==> config.mk <==
export PLATFORM = asap7
export DESIGN_NAME = serdes_shiftreg_flat
export DESIGN_NICKNAME = d
export VERILOG_FILES = /design/src/rtl/serdes_shiftreg_if.sv /design/src/rtl/serdes_shiftreg.sv /design/src/flat_wrapper.sv
export SDC_FILE = /design/constraint.sdc
export NUM_CORES = 1
export LEC_CHECK = 0
export BUFFER_PORTS_ARGS = -buffer_cell BUFx2_ASAP7_75t_R
export CELL_PAD_IN_SITES_DETAIL_PLACEMENT = 1
export CELL_PAD_IN_SITES_GLOBAL_PLACEMENT = 1
export CORE_MARGIN = 3
export CORE_UTILIZATION = 50
export CORNER = WC
export DETAILED_ROUTE_END_ITERATION = 8
export GPL_TIMING_DRIVEN = 0
export HOLD_SLACK_MARGIN = 10.0
export PLACE_DENSITY = 0.86
export SLEW_MARGIN = 20
export SYNTH_ARGS = -nofsm -noshare
export SYNTH_HDL_FRONTEND = slang
export SYNTH_SLANG_ARGS = --single-unit
==> constraint.sdc <==
# times in ps, capacitances in fF
create_clock -name clk -period 1860 [get_ports clk]
set_input_delay 372 -clock clk [delete_from_list [all_inputs] [get_ports clk]]
set_output_delay 372 -clock clk [all_outputs]
set_load 5 [all_outputs]
==> src/rtl/serdes_shiftreg_if.sv <==
// Bus bundle between a serial link controller and the serdes_shiftreg engine:
// parallel load handshake, bit strobe, serial pins and received-word outputs.
interface serdes_shiftreg_if #(
    parameter int WIDTH = 16
);
    logic             shift_en;
    logic             load_valid;
    logic [WIDTH-1:0] load_data;
    logic             load_ready;
    logic             sout;
    logic             sout_valid;
    logic             sin;
    logic [WIDTH-1:0] rx_data;
    logic             rx_valid;
    logic             busy;

    modport master (
        output shift_en, load_valid, load_data, sin,
        input  load_ready, sout, sout_valid, rx_data, rx_valid, busy
    );

    modport slave (
        input  shift_en, load_valid, load_data, sin,
        output load_ready, sout, sout_valid, rx_data, rx_valid, busy
    );
endinterface

==> src/rtl/serdes_shiftreg.sv <==
// Full-duplex shift-register serdes: shifts a loaded word out on sout while
// assembling a received word from sin on the same shift_en strobes.
module serdes_shiftreg #(
    parameter int   WIDTH     = 16,
    parameter int   LSB_FIRST = 0,
    parameter logic IDLE_BIT  = 1'b0
) (
    input  logic                clk,
    input  logic                clear,
    serdes_shiftreg_if.slave    bus
);
    localparam int CNT_W = $clog2(WIDTH);
    localparam logic [CNT_W-1:0] LAST = CNT_W'(WIDTH - 1);

    typedef enum logic {IDLE, SHIFT} state_t;

    state_t           state;
    logic [WIDTH-1:0] tx_reg;
    logic [WIDTH-1:0] rx_reg;
    logic [WIDTH-1:0] rx_data_q;
    logic             rx_valid_q;
    logic [CNT_W-1:0] count;

    logic             last_bit;
    logic             accept;
    logic [WIDTH-1:0] rx_next;

    // Move the transmit word one place toward whichever end drives sout.
    function automatic logic [WIDTH-1:0] tx_shift(input logic [WIDTH-1:0] v);
        if (LSB_FIRST != 0)
            return {1'b0, v[WIDTH-1:1]};
        else
            return {v[WIDTH-2:0], 1'b0};
    endfunction

    // The first received bit must end up at the same end the first TX bit came from.
    function automatic logic [WIDTH-1:0] rx_shift(input logic [WIDTH-1:0] v, input logic b);
        if (LSB_FIRST != 0)
            return {b, v[WIDTH-1:1]};
        else
            return {v[WIDTH-2:0], b};
    endfunction

    function automatic logic out_bit(input logic [WIDTH-1:0] v);
        if (LSB_FIRST != 0)
            return v[0];
        else
            return v[WIDTH-1];
    endfunction

    assign last_bit = (state == SHIFT) && (count == LAST) && bus.shift_en;
    assign accept   = bus.load_valid && bus.load_ready;
    assign rx_next  = rx_shift(rx_reg, bus.sin);

    assign bus.load_ready = !clear && ((state == IDLE) || last_bit);
    assign bus.sout       = (state == SHIFT) ? out_bit(tx_reg) : IDLE_BIT;
    assign bus.sout_valid = (state == SHIFT);
    assign bus.busy       = (state == SHIFT);
    assign bus.rx_data    = rx_data_q;
    assign bus.rx_valid   = rx_valid_q;

    always_ff @(posedge clk or posedge clear) begin
        if (clear) begin
            state      <= IDLE;
            tx_reg     <= '0;
            rx_reg     <= '0;
            rx_data_q  <= '0;
            rx_valid_q <= 1'b0;
            count      <= '0;
        end else begin
            rx_valid_q <= 1'b0;
            case (state)
                IDLE: begin
                    if (accept) begin
                        tx_reg <= bus.load_data;
                        count  <= '0;
                        state  <= SHIFT;
                    end
                end
                SHIFT: begin
                    if (bus.shift_en) begin
                        if (count == LAST) begin
                            rx_data_q  <= rx_next;
                            rx_valid_q <= 1'b1;
                            rx_reg     <= '0;
                            count      <= '0;
                            // A word offered on the final strobe starts the next frame with no gap.
                            if (bus.load_valid) begin
                                tx_reg <= bus.load_data;
                            end else begin
                                tx_reg <= tx_shift(tx_reg);
                                state  <= IDLE;
                            end
                        end else begin
                            tx_reg <= tx_shift(tx_reg);
                            rx_reg <= rx_next;
                            count  <= count + CNT_W'(1);
                        end
                    end
                end
                default: state <= IDLE;
            endcase
        end
    end
endmodule

==> src/flat_wrapper.sv <==
// flat-port wrapper written by rule: the top's interface ports become plain ports
module serdes_shiftreg_flat 
#(
    parameter int   WIDTH     = 16,
    parameter int   LSB_FIRST = 0,
    parameter logic IDLE_BIT  = 1'b0
)
  (clk, clear, bus_shift_en, bus_load_valid, bus_load_data, bus_sin, bus_load_ready, bus_sout, bus_sout_valid, bus_rx_data, bus_rx_valid, bus_busy);
  serdes_shiftreg_if #(.WIDTH(WIDTH)) bus_i ();
  input  logic clk;
  input  logic clear;
  input wire logic [$bits(bus_i.shift_en)-1:0] bus_shift_en;
  input wire logic [$bits(bus_i.load_valid)-1:0] bus_load_valid;
  input wire logic [$bits(bus_i.load_data)-1:0] bus_load_data;
  input wire logic [$bits(bus_i.sin)-1:0] bus_sin;
  output wire logic [$bits(bus_i.load_ready)-1:0] bus_load_ready;
  output wire logic [$bits(bus_i.sout)-1:0] bus_sout;
  output wire logic [$bits(bus_i.sout_valid)-1:0] bus_sout_valid;
  output wire logic [$bits(bus_i.rx_data)-1:0] bus_rx_data;
  output wire logic [$bits(bus_i.rx_valid)-1:0] bus_rx_valid;
  output wire logic [$bits(bus_i.busy)-1:0] bus_busy;
  assign bus_i.shift_en = bus_shift_en;
  assign bus_i.load_valid = bus_load_valid;
  assign bus_i.load_data = bus_load_data;
  assign bus_i.sin = bus_sin;
  assign bus_load_ready = bus_i.load_ready;
  assign bus_sout = bus_i.sout;
  assign bus_sout_valid = bus_i.sout_valid;
  assign bus_rx_data = bus_i.rx_data;
  assign bus_rx_valid = bus_i.rx_valid;
  assign bus_busy = bus_i.busy;
  serdes_shiftreg #(.WIDTH(WIDTH), .LSB_FIRST(LSB_FIRST), .IDLE_BIT(IDLE_BIT)) u_core (.clk(clk), .clear(clear), .bus(bus_i));
endmodule
==> results.yml, run 1 <==
timing:
  max_clock_freq_mhz: 1039
  setup_tns_ps: 0
  period_needed_ps: 962.6
  skew_ps: 10.48
  fin_crit_sh_pct: 51.75
  hold_viol: 0
  rsz0062_at_grt: "false"
  slew_viol_final: 0
  setup_violations: 0
  max-slew-margin-rel_pct: 64.69
  max_slew.worst_pin.slew_ps: 113.0
power:
  combPwrFrac_pct: 41.2
  p_seq_share_pct: 46.5
  p_leak_nw: 411.1
  powerDensity_nw_per_um2: 2413
  p_sw_share_pct: 38.58
  power.clock.fraction_pct: 12.3
  ir_drop_uv: 590.9
  switchingPower_mw: 0.04179
  p_int_mw: 0.06613
  power_mw: 0.1083
detailed_routing:
  dr.pass1.iters: 3
  drcViolationCount: 0
  ant_nets: 0
  dr.first_iter.drc_count: 32
  vias: 2326
  wire_per_inst_um: 1.969
  vias_per_cell: 6.105
  drt-total-wl_um: 750
place:
  place_congestion: 0.5195
  hpwl_um: 590.9
  portBuffers: 41
global_routing:
  grt_pass1_vias: 2365
  grt_max_degree: 24
  grt_pass1_wl_mm: 1.214
  grt.total_usage_pct: 4.376
  grt_overflow: 0
floorplan:
  core-area_um2: 68.67
  start_util_pct: 53.12
  dieHeight_um: 14.54
  rows: 30
  die_w_um: 14.54
  dieArea_um2: 211.4
  io_pins: 42
logic_synthesis:
  synth.top_cells.by_area: "DFFASRHQNx1, OA21x2, NAND2x1"
  yosysWarnings: 1
  synth_top_area_share_pct: 55.08
  ys_seq_area_share_pct: 55.08
  synth_top_area_cell: "DFFASRHQNx1"
  synthCells: 218
  synth_seq_cells: 53
  ys_types: 27
  syn_area_per_cell_um2: 0.1673
  syn_area_um2: 36.48
critical_path:
  path_depth: 5
  start_kind: "input pin"
  max_stage_delay_ps: 54
  path_common_cell: "BUFx2"
  critPathKind: "input pin to output port"
  cp.required_ps: 1488
  arrival_ps: 591
  r2r_cells: 5
  timing.critical_path.cells: "BUFx2, INVx3, BUFx12f, AND2x2, BUFx2"
  path_delay_family: "buffers and inverters"
  path_max_fanout: 23
  cpMaxStageDelayCell: "INVx3"
  cp-end-kind: "output port"
  cp.buffers_inverters: 4
cts:
  cts_root_buf: "BUFx2"
  holdBufCountCts: 0
  insertion_delay_ps: 88
  post_cts_resized: 0
  cts.sinks: 53
  htreeDepth: 2
  cts_tree: "done"
  cts_setup_buffers: 0
  clockBufferDepth: 2
  cts_buffers: 5
  clkTransAtPathRegs_ps: 75
finish:
  drive_gt1_share_pct: 33.33
  area_delta_synth_final_pct: 23.06
  fin_util_pct: 65.37
  antennaDiodeCount: 0
  nNetsFinal: 341
  fill_cells: 506
job:
  cap_violations: 0
outcome:
  status: "completed"
hold_path:
  hold_path_class: "register to register"
  whs_path_depth: 1
worst paths after layout:
check                                   from                     to  slack (ps)
setup / recovery                       clear         bus_load_ready         897
min in group asynchronous              clear  u_core.bus.rx_data[8]         294
max in group asynchronous              clear      u_core.rx_reg[13]        1461
setup reg to reg             u_core.count[1]  u_core.bus.rx_data[6]        1423
hold / removal             u_core.tx_reg[11]      u_core.tx_reg[11]          79
hold reg to reg            u_core.tx_reg[11]      u_core.tx_reg[11]          79
cells by family (layout without fill, tap and decap cells):
| logic type | after synthesis | in the layout | synth area share, % |
|---|---|---|---|
| buffers and inverters | 43 | 94 | 8.673 |
| AND/OR/NAND/NOR | 51 | 51 | 12.91 |
| flip-flops | 53 | 53 | 55.08 |
| AO/OA/AOI/OAI | 70 | 70 | 23.22 |
| other | 1 | 53 | 0.1199 |
stage by stage:
stage | cell area (µm²) | instances | worst slack, ps | hold slack, ps
after floorplan | 38.75 | 270 | 759.6 | 79.74
after global placement | 43.49 | 371 | 621.0 | 82.16
after detailed placement | 43.93 | 373 | 900.1 | 83.08
after CTS | 44.89 | 381 | 900.1 | 79.70
after global routing | 44.89 | 381 | 884.5 | 84.31
final | 44.89 | 381 | 897.4 | 79.27
power groups by stage:
stage               logic [mW]  clock network [mW]  registers, mW
floorplan               0.0357                   0         0.0502
global placement        0.0443                   0         0.0511
detailed placement      0.0451                   0         0.0513
CTS                     0.0454              0.0135         0.0505
global route            0.0472              0.0141         0.0512
finish                  0.0447              0.0133         0.0504
layout make-up:
cell class | instances | area, µm² | share of cell area [%]
well taps | 60 | 1.750 | 3.897
clock buffers | 6 | 0.5686 | 1.267
multi-input cells | 121 | 13.18 | 29.36
plain buffers | 15 | 1.895 | 4.222
flip-flops and latches | 53 | 20.09 | 44.75
tie cells | 53 | 2.318 | 5.164
clock inverters | 2 | 0.3937 | 0.8769
inverters | 28 | 1.298 | 2.891
repair buffers | 43 | 3.397 | 7.567
synth_stat cells:
cell / count
OR2x2: 1
BUFx12f: 2
DFFASRHQNx1: 53
OR4x1: 2
INVx2: 3
OAI21x1: 2
AOI21x1: 1
NOR2x2: 1
OR2x6: 1
OA21x2: 31
AND3x1: 4
NAND2x1: 32
INVx1: 25
OR3x1: 4
BUFx2: 2
AO22x1: 1
NOR3x1: 1
BUFx3: 5
NOR2x1: 3
AO21x1: 4
OAI22x1: 16
BUFx4f: 3
AOI22x1: 14
TIEHIx1: 1
AO21x2: 1
AND2x2: 2
BUFx6f: 3
cell usage in the layout (no fill, tap or decap), types with 2 or more instances in the layout:
cell type	instances
OR3x1	4
INVx1	24
DFFASRHQNx1	53
OR4x1	2
INVx2	3
OAI21x1	2
AND3x1	4
INVx3	2
AND2x2	2
OAI22x1	16
NAND2x1	32
BUFx3	5
BUFx4f	3
BUFx2	48
AO21x1	4
AOI22x1	14
BUFx12f	3
BUFx6f	4
NOR2x1	3
TIEHIx1	53
OA21x2	31
per-layer routing:
layer | share of wire, % | GRT usage, % | wire, µm
M4 | 11 | 2.623 | 86
M6 | 0 | 0 | 0
M3 | 49 | 8.603 | 369
M7 | 0 | 0 | 0
M2 | 35 | 8.784 | 259
M5 | 4.7 | 1.341 | 35
Power figures use the tool's default switching activity.
==> run 2, diff against run 1 <==
--- a/config.mk
+++ b/config.mk
@@ -5,16 +5,17 @@
 export SDC_FILE = /design/constraint.sdc
 export NUM_CORES = 1
 export LEC_CHECK = 0
+export ABC_AREA = 1
 export BUFFER_PORTS_ARGS = -buffer_cell BUFx2_ASAP7_75t_R
 export CELL_PAD_IN_SITES_DETAIL_PLACEMENT = 1
 export CELL_PAD_IN_SITES_GLOBAL_PLACEMENT = 1
 export CORE_MARGIN = 3
-export CORE_UTILIZATION = 50
+export CORE_UTILIZATION = 42
 export CORNER = WC
 export DETAILED_ROUTE_END_ITERATION = 8
 export GPL_TIMING_DRIVEN = 0
 export HOLD_SLACK_MARGIN = 10.0
-export PLACE_DENSITY = 0.86
+export PLACE_DENSITY = 0.78
 export SLEW_MARGIN = 20
 export SYNTH_ARGS = -nofsm -noshare
 export SYNTH_HDL_FRONTEND = slang
==> constraint.sdc (replaced) <==
# times in ps, capacitances in fF
create_clock -name clk -period 840 [get_ports clk]
set_input_delay 168 -clock clk [delete_from_list [all_inputs] [get_ports clk]]
set_output_delay 168 -clock clk [all_outputs]
set_load 5 [all_outputs]
==> run 2 against run 1 <==
Effect of this change: clock skew up 1.3 ps; largest cell class unchanged; wire length up 3.5%; non-clock buffer count down 1; die area up 17%; clock power up 130%; critical endpoint unchanged; sequential power up 120%; critical path depth up 1; power rose to 2.7 times the previous value.
==> results.yml, run 2 <==
cts:
  insertion_delay_ps: 88
  cts_buffers: 5
  cts_root_buf: "BUFx2"
  clkTransAtPathRegs_ps: 69
  clockBufferDepth: 2
  post_cts_resized: 0
  htreeDepth: 2
  cts_setup_buffers: 0
  holdBufCountCts: 0
  cts.sinks: 53
  cts_tree: "done"
floorplan:
  rows: 35
  core-area_um2: 91.34
  dieArea_um2: 247.6
  dieHeight_um: 15.74
  start_util_pct: 43.59
  io_pins: 42
  die_w_um: 15.74
critical_path:
  critPathKind: "register to output port"
  r2r_end: "u_core.tx_reg[5]"
  r2r_slack_ps: 423
  arrival_ps: 481
  cp-end-kind: "output port"
  path_max_fanout: 10
  r2r_cells: 6
  crit_path_start: "u_core.count[2]"
  start_kind: "register"
  cp.required_ps: 672
  reg2reg_from: "u_core.count[2]"
power:
  ir_drop_uv: 1636
  p_sw_share_pct: 40.82
  power.clock.fraction_pct: 10.6
  p_int_mw: 0.1713
  switchingPower_mw: 0.1185
  powerDensity_nw_per_um2: 5974
  p_seq_share_pct: 38.3
  combPwrFrac_pct: 51.2
  p_leak_nw: 438.5
place:
  hpwl_um: 613.4
  portBuffers: 41
  place_congestion: 0.5269
logic_synthesis:
  synth_top_area_cell: "DFFASRHQNx1"
  ys_top_cells_by_count: "INVx1, DFFASRHQNx1, AOI21x1"
  yosysWarnings: 1
  ys_seq_area_share_pct: 50.46
  post-synth-top-count-cell: "INVx1"
  synth_ff_type: "DFFASRHQNx1"
  syn_area_um2: 39.82
  synth.top_cells.by_area: "DFFASRHQNx1, AOI21x1, NAND3x1"
  syn_area_per_cell_um2: 0.1459
  synthCells: 273
  async_flop_share_pct: 100.0
  synth_seq_cells: 53
  ys_types: 23
  synth_top_area_share_pct: 50.46
detailed_routing:
  ant_nets: 0
  wirelength_m2_um: 307
  vias: 2520
  vias_per_cell: 5.650
  top_layer_used: "M5"
  dr.first_iter.drc_count: 34
  drcViolationCount: 0
  dr.pass1.iters: 2
  drt-total-wl_um: 776
  wire_per_inst_um: 1.740
  wl_m4_um: 57
  wl_m3_um: 349
finish:
  area_delta_synth_final_pct: 22.01
  drive_gt1_share_pct: 26.33
  final_cell_mix: "INVx1, DFFASRHQNx1, TIEHIx1"
  nNetsFinal: 396
  antennaDiodeCount: 0
global_routing:
  grt_pass1_wl_mm: 1.265
  grt_max_degree: 26
  grt_overflow: 0
  grt_pass1_vias: 2548
  grt.total_usage_pct: 3.925
timing:
  rsz0062_at_grt: "false"
  max-slew-margin-rel_pct: 59.65
  max_slew.worst_pin.slew_ps: 129.1
  skew_ps: 11.73
  period_needed_ps: 649.2
  max_clock_freq_mhz: 1540
  hold_viol: 0
  setup_violations: 0
  slew_viol_final: 0
  setup_tns_ps: 0
  hold_slack_ps: 83.18
  fin_crit_sh_pct: 77.29
hold_path:
  hold_path_class: "input pin to async pin"
outcome:
  status: "completed"
job:
  cap_violations: 0
-- run 2: power by group through the flow --
stage	clock, mW	sequential (mW)	combinational [mW]
final	0.0306	0.111	0.148
after global placement	0	0.113	0.147
after detailed placement	0	0.113	0.150
after floorplan	0	0.111	0.124
after global routing	0.0332	0.113	0.158
after CTS	0.0314	0.112	0.151
-- run 2: area by class of cell --
| class | count | area, µm² |
|---|---|---|
| plain buffers | 14 | 1.458 |
| clock buffers | 7 | 0.7436 |
| clock inverters | 1 | 0.1021 |
| fillers | 660 | 42.76 |
| inverters | 56 | 2.537 |
| multi-input cells | 149 | 15.72 |
| flip-flops and latches | 53 | 20.09 |
| well taps | 70 | 2.041 |
| tie cells | 53 | 2.318 |
| repair buffers | 43 | 3.572 |
-- run 2: worst max-delay path: stages (launching register included) --
cell and delay (ps):
DFFASRHQNx1 129, NOR2x2 37, NAND2x2 45, BUFx2 65, NOR2x1 34, AO21x1 39
BUFx2 42
-- run 2: worst max path at each step --
stage | end | slack [ps] | cells past startpoint
6_report | bus_load_ready | 191 | 6
4_1_cts | bus_load_ready | 184 | 6
3_3_place_gp | bus_load_ready | 7 | 4
5_1_grt | bus_load_ready | 160 | 6
3_5_place_dp | bus_load_ready | 296 | 6
2_1_floorplan | bus_load_ready | 140 | 2
-- run 2: through the flow --
| step | area, µm² | setup slack, ps | utilization (%) | power, mW | instances |
|---|---|---|---|---|---|
| 5_1_grt | 48.58 | 160.1 | 53.18 | 0.3041 | 446 |
| 3_3_place_gp | 47.12 | 6.795 | 51.59 | 0.2604 | 436 |
| 6_report | 48.58 | 190.8 | 53.18 | 0.2902 | 446 |
| 2_1_floorplan | 42.09 | 140.0 | - | 0.2358 | 325 |
| 3_5_place_dp | 47.73 | 296.0 | 52.26 | 0.2636 | 438 |
| 4_1_cts | 48.58 | 183.8 | 53.18 | 0.2937 | 446 |
-- run 2: kinds of logic after synthesis --
| kind of cell | count (synthesis) | synth area share, % |
|---|---|---|
| flip-flops | 53 | 50.46 |
| AND/OR/NAND/NOR | 76 | 20.36 |
| other | 1 | 0.1098 |
| AO/OA/AOI/OAI | 73 | 19.11 |
| buffers and inverters | 70 | 9.960 |
-- run 2: per-layer routing --
layer / vias up / global-route usage (%)
M2: 1387 / 8.464
M4: 31 / 1.283
M3: 97 / 7.250
M5: 0 / 2.269
M6: 0 / 0
M1: 1005 / -
M7: - / 0
==> run 3, diff against run 2 <==
--- a/config.mk
+++ b/config.mk
@@ -10,12 +10,12 @@
 export CELL_PAD_IN_SITES_DETAIL_PLACEMENT = 1
 export CELL_PAD_IN_SITES_GLOBAL_PLACEMENT = 1
 export CORE_MARGIN = 3
-export CORE_UTILIZATION = 42
+export CORE_UTILIZATION = 47
 export CORNER = WC
 export DETAILED_ROUTE_END_ITERATION = 8
 export GPL_TIMING_DRIVEN = 0
 export HOLD_SLACK_MARGIN = 10.0
-export PLACE_DENSITY = 0.78
+export PLACE_DENSITY = 0.83
 export SLEW_MARGIN = 20
 export SYNTH_ARGS = -nofsm -noshare
 export SYNTH_HDL_FRONTEND = slang
==> constraint.sdc (replaced) <==
# times in ps, capacitances in fF
create_clock -name clk -period 620 [get_ports clk]
set_input_delay 124 -clock clk [delete_from_list [all_inputs] [get_ports clk]]
set_output_delay 124 -clock clk [all_outputs]
set_load 5 [all_outputs]
==> run 3 against run 2 <==
Effect of this change: register-to-register slack got worse by 240 ps; non-clock buffer count fell by 1; final area decreased by 1.1%; global-route usage is 0.34 points higher; clock skew decreased by 3.5 ps; critical path type unchanged; combinational power rose by 36%; critical path depth down 1; sequential share of layout area is 0.45 points higher; clock power increased by 10%; via count increased by 2.4%; wire length rose by 1.2%; cell count decreased by 1.1%.
==> results.yml, run 3 (same netlist as run 2, synthesis figures left out) <==
outcome:
  status: "completed"
critical_path:
  timing.critical_path.cells: "NOR2x2, NAND2x2, NOR2x1, AO21x1, BUFx2"
  cp.buffers_inverters: 1
  cp.required_ps: 496
  critPathKind: "register to output port"
  reg2reg_from: "u_core.count[2]"
  r2r_slack_ps: 179
  r2r_end: "u_core.tx_reg[2]"
  cpMaxStageDelayCell: "DFFASRHQNx1"
  path_max_fanout: 18
  arrival_ps: 450
  path_delay_family: "simple AND/OR/NAND/NOR gates"
  r2r_cells: 6
  start_kind: "register"
  max_stage_delay_ps: 128
  cp-end-kind: "output port"
finish:
  seq_area_um2: 20.09
  final_cell_mix: "INVx1, BUFx2, DFFASRHQNx1, TIEHIx1, AOI21x1"
  nNetsFinal: 395
  area_delta_synth_final_pct: 20.69
  fin_util_pct: 58.75
  final_area_um2: 48.06
  antennaDiodeCount: 0
  fill_cells: 612
  drive_gt1_share_pct: 26.13
  final-instance-count-excl-fill: 441
  multiInputGateArea_um2: 15.72
cts:
  cts_buffers: 5
  insertion_delay_ps: 85
  post_cts_resized: 0
  htreeDepth: 2
  clockBufferDepth: 2
  cts_root_buf: "BUFx2"
  cts.sinks: 53
  cts_tree: "done"
  clkTransAtPathRegs_ps: 70
place:
  place_congestion: 0.5267
  hpwl_um: 621.7
  dpl.cell_count: 434
  place_area_um2: 47.53
  portBuffers: 41
  place_ws_ps: 120.7
power:
  ir_drop_uv: 2169
  power_mw: 0.3854
  powerDensity_nw_per_um2: 8020
  p_leak_nw: 429.0
job:
  cap_violations: 0
timing:
  hold_viol: 0
  max-slew-margin-rel_pct: 60.32
  max_clock_freq_mhz: 1742
  finalWorstSetupSlack_ps: 45.87
  skew_ps: 8.231
  setup_tns_ps: 0
  rsz0062_at_grt: "false"
  setup_violations: 0
  hold_slack_ps: 48.91
  max_slew.worst_pin.slew_ps: 127.0
  slew_viol_final: 0
  fin_crit_sh_pct: 92.60
  period_needed_ps: 574.1
detailed_routing:
  vias: 2580
  dr.pass1.iters: 3
  dr.first_iter.drc_count: 47
  ant_nets: 0
  wire_per_inst_um: 1.780
  vias_per_cell: 5.850
  drcViolationCount: 0
  drt-total-wl_um: 785
floorplan:
  io_pins: 42
  die_w_um: 15.20
  rows: 33
  core-area_um2: 81.79
  dieHeight_um: 15.20
  dieArea_um2: 231.2
  start_util_pct: 48.68
global_routing:
  grt_overflow: 0
  grt.total_usage_pct: 4.262
  grt_max_degree: 23
  grt_pass1_wl_mm: 1.275
  grt_pass1_vias: 2611
hold_path:
  hold_path_class: "input pin to async pin"
run 3: cell types whose count changed in the layout (fill, tap and decap cells not counted), sizes merged:
cell,previous run,this run
BUF,64,63
run 3: worst max-delay path by stage:
stage / from / end / cells after the start
after floorplan: clear / bus_load_ready / 2
after CTS: u_core.count[2] / bus_load_ready / 6
after global routing: u_core.count[2] / bus_load_ready / 5
after detailed placement: u_core.count[2] / bus_load_ready / 6
after global placement: clear / bus_load_ready / 4
final: u_core.count[2] / bus_load_ready / 5
run 3: layout make-up:
class                   instances  share of cell area, %
well taps                      66                  4.005
clock buffers                   7                  1.062
flip-flops and latches         53                  41.81
clock inverters                 1                 0.1820
repair buffers                 43                  7.251
tie cells                      53                  4.824
multi-input cells             149                  32.71
inverters                      56                  5.279
plain buffers                  13                  2.882
run 3: routing by layer:
| metal | track usage, % | up-vias | wire length (µm) | part of all wire, % |
|---|---|---|---|---|
| M7 | 0 | - | 0 | 0 |
| M6 | 0 | 0 | 0 | 0 |
| M1 | - | 1003 | - | - |
| M3 | 8.116 | 116 | 360 | 46 |
| M4 | 1.311 | 37 | 57 | 7.3 |
| M5 | 2.405 | 0 | 64 | 8.2 |
| M2 | 9.055 | 1424 | 302 | 38 |
run 3: where the power goes:
part	internal, mW	switching (mW)	leakage [nW]
Clock	0.00967	0.0241	8.01
Sequential	0.130	0.0208	123
Combinational	0.0851	0.116	298
Total	0.224	0.161	429
run 3: repair_timing:
action | CTS | global route
setup buffers | 0 | 0
endpoints found under the setup margin | 0 | 1
hold buffers | 0 | 0
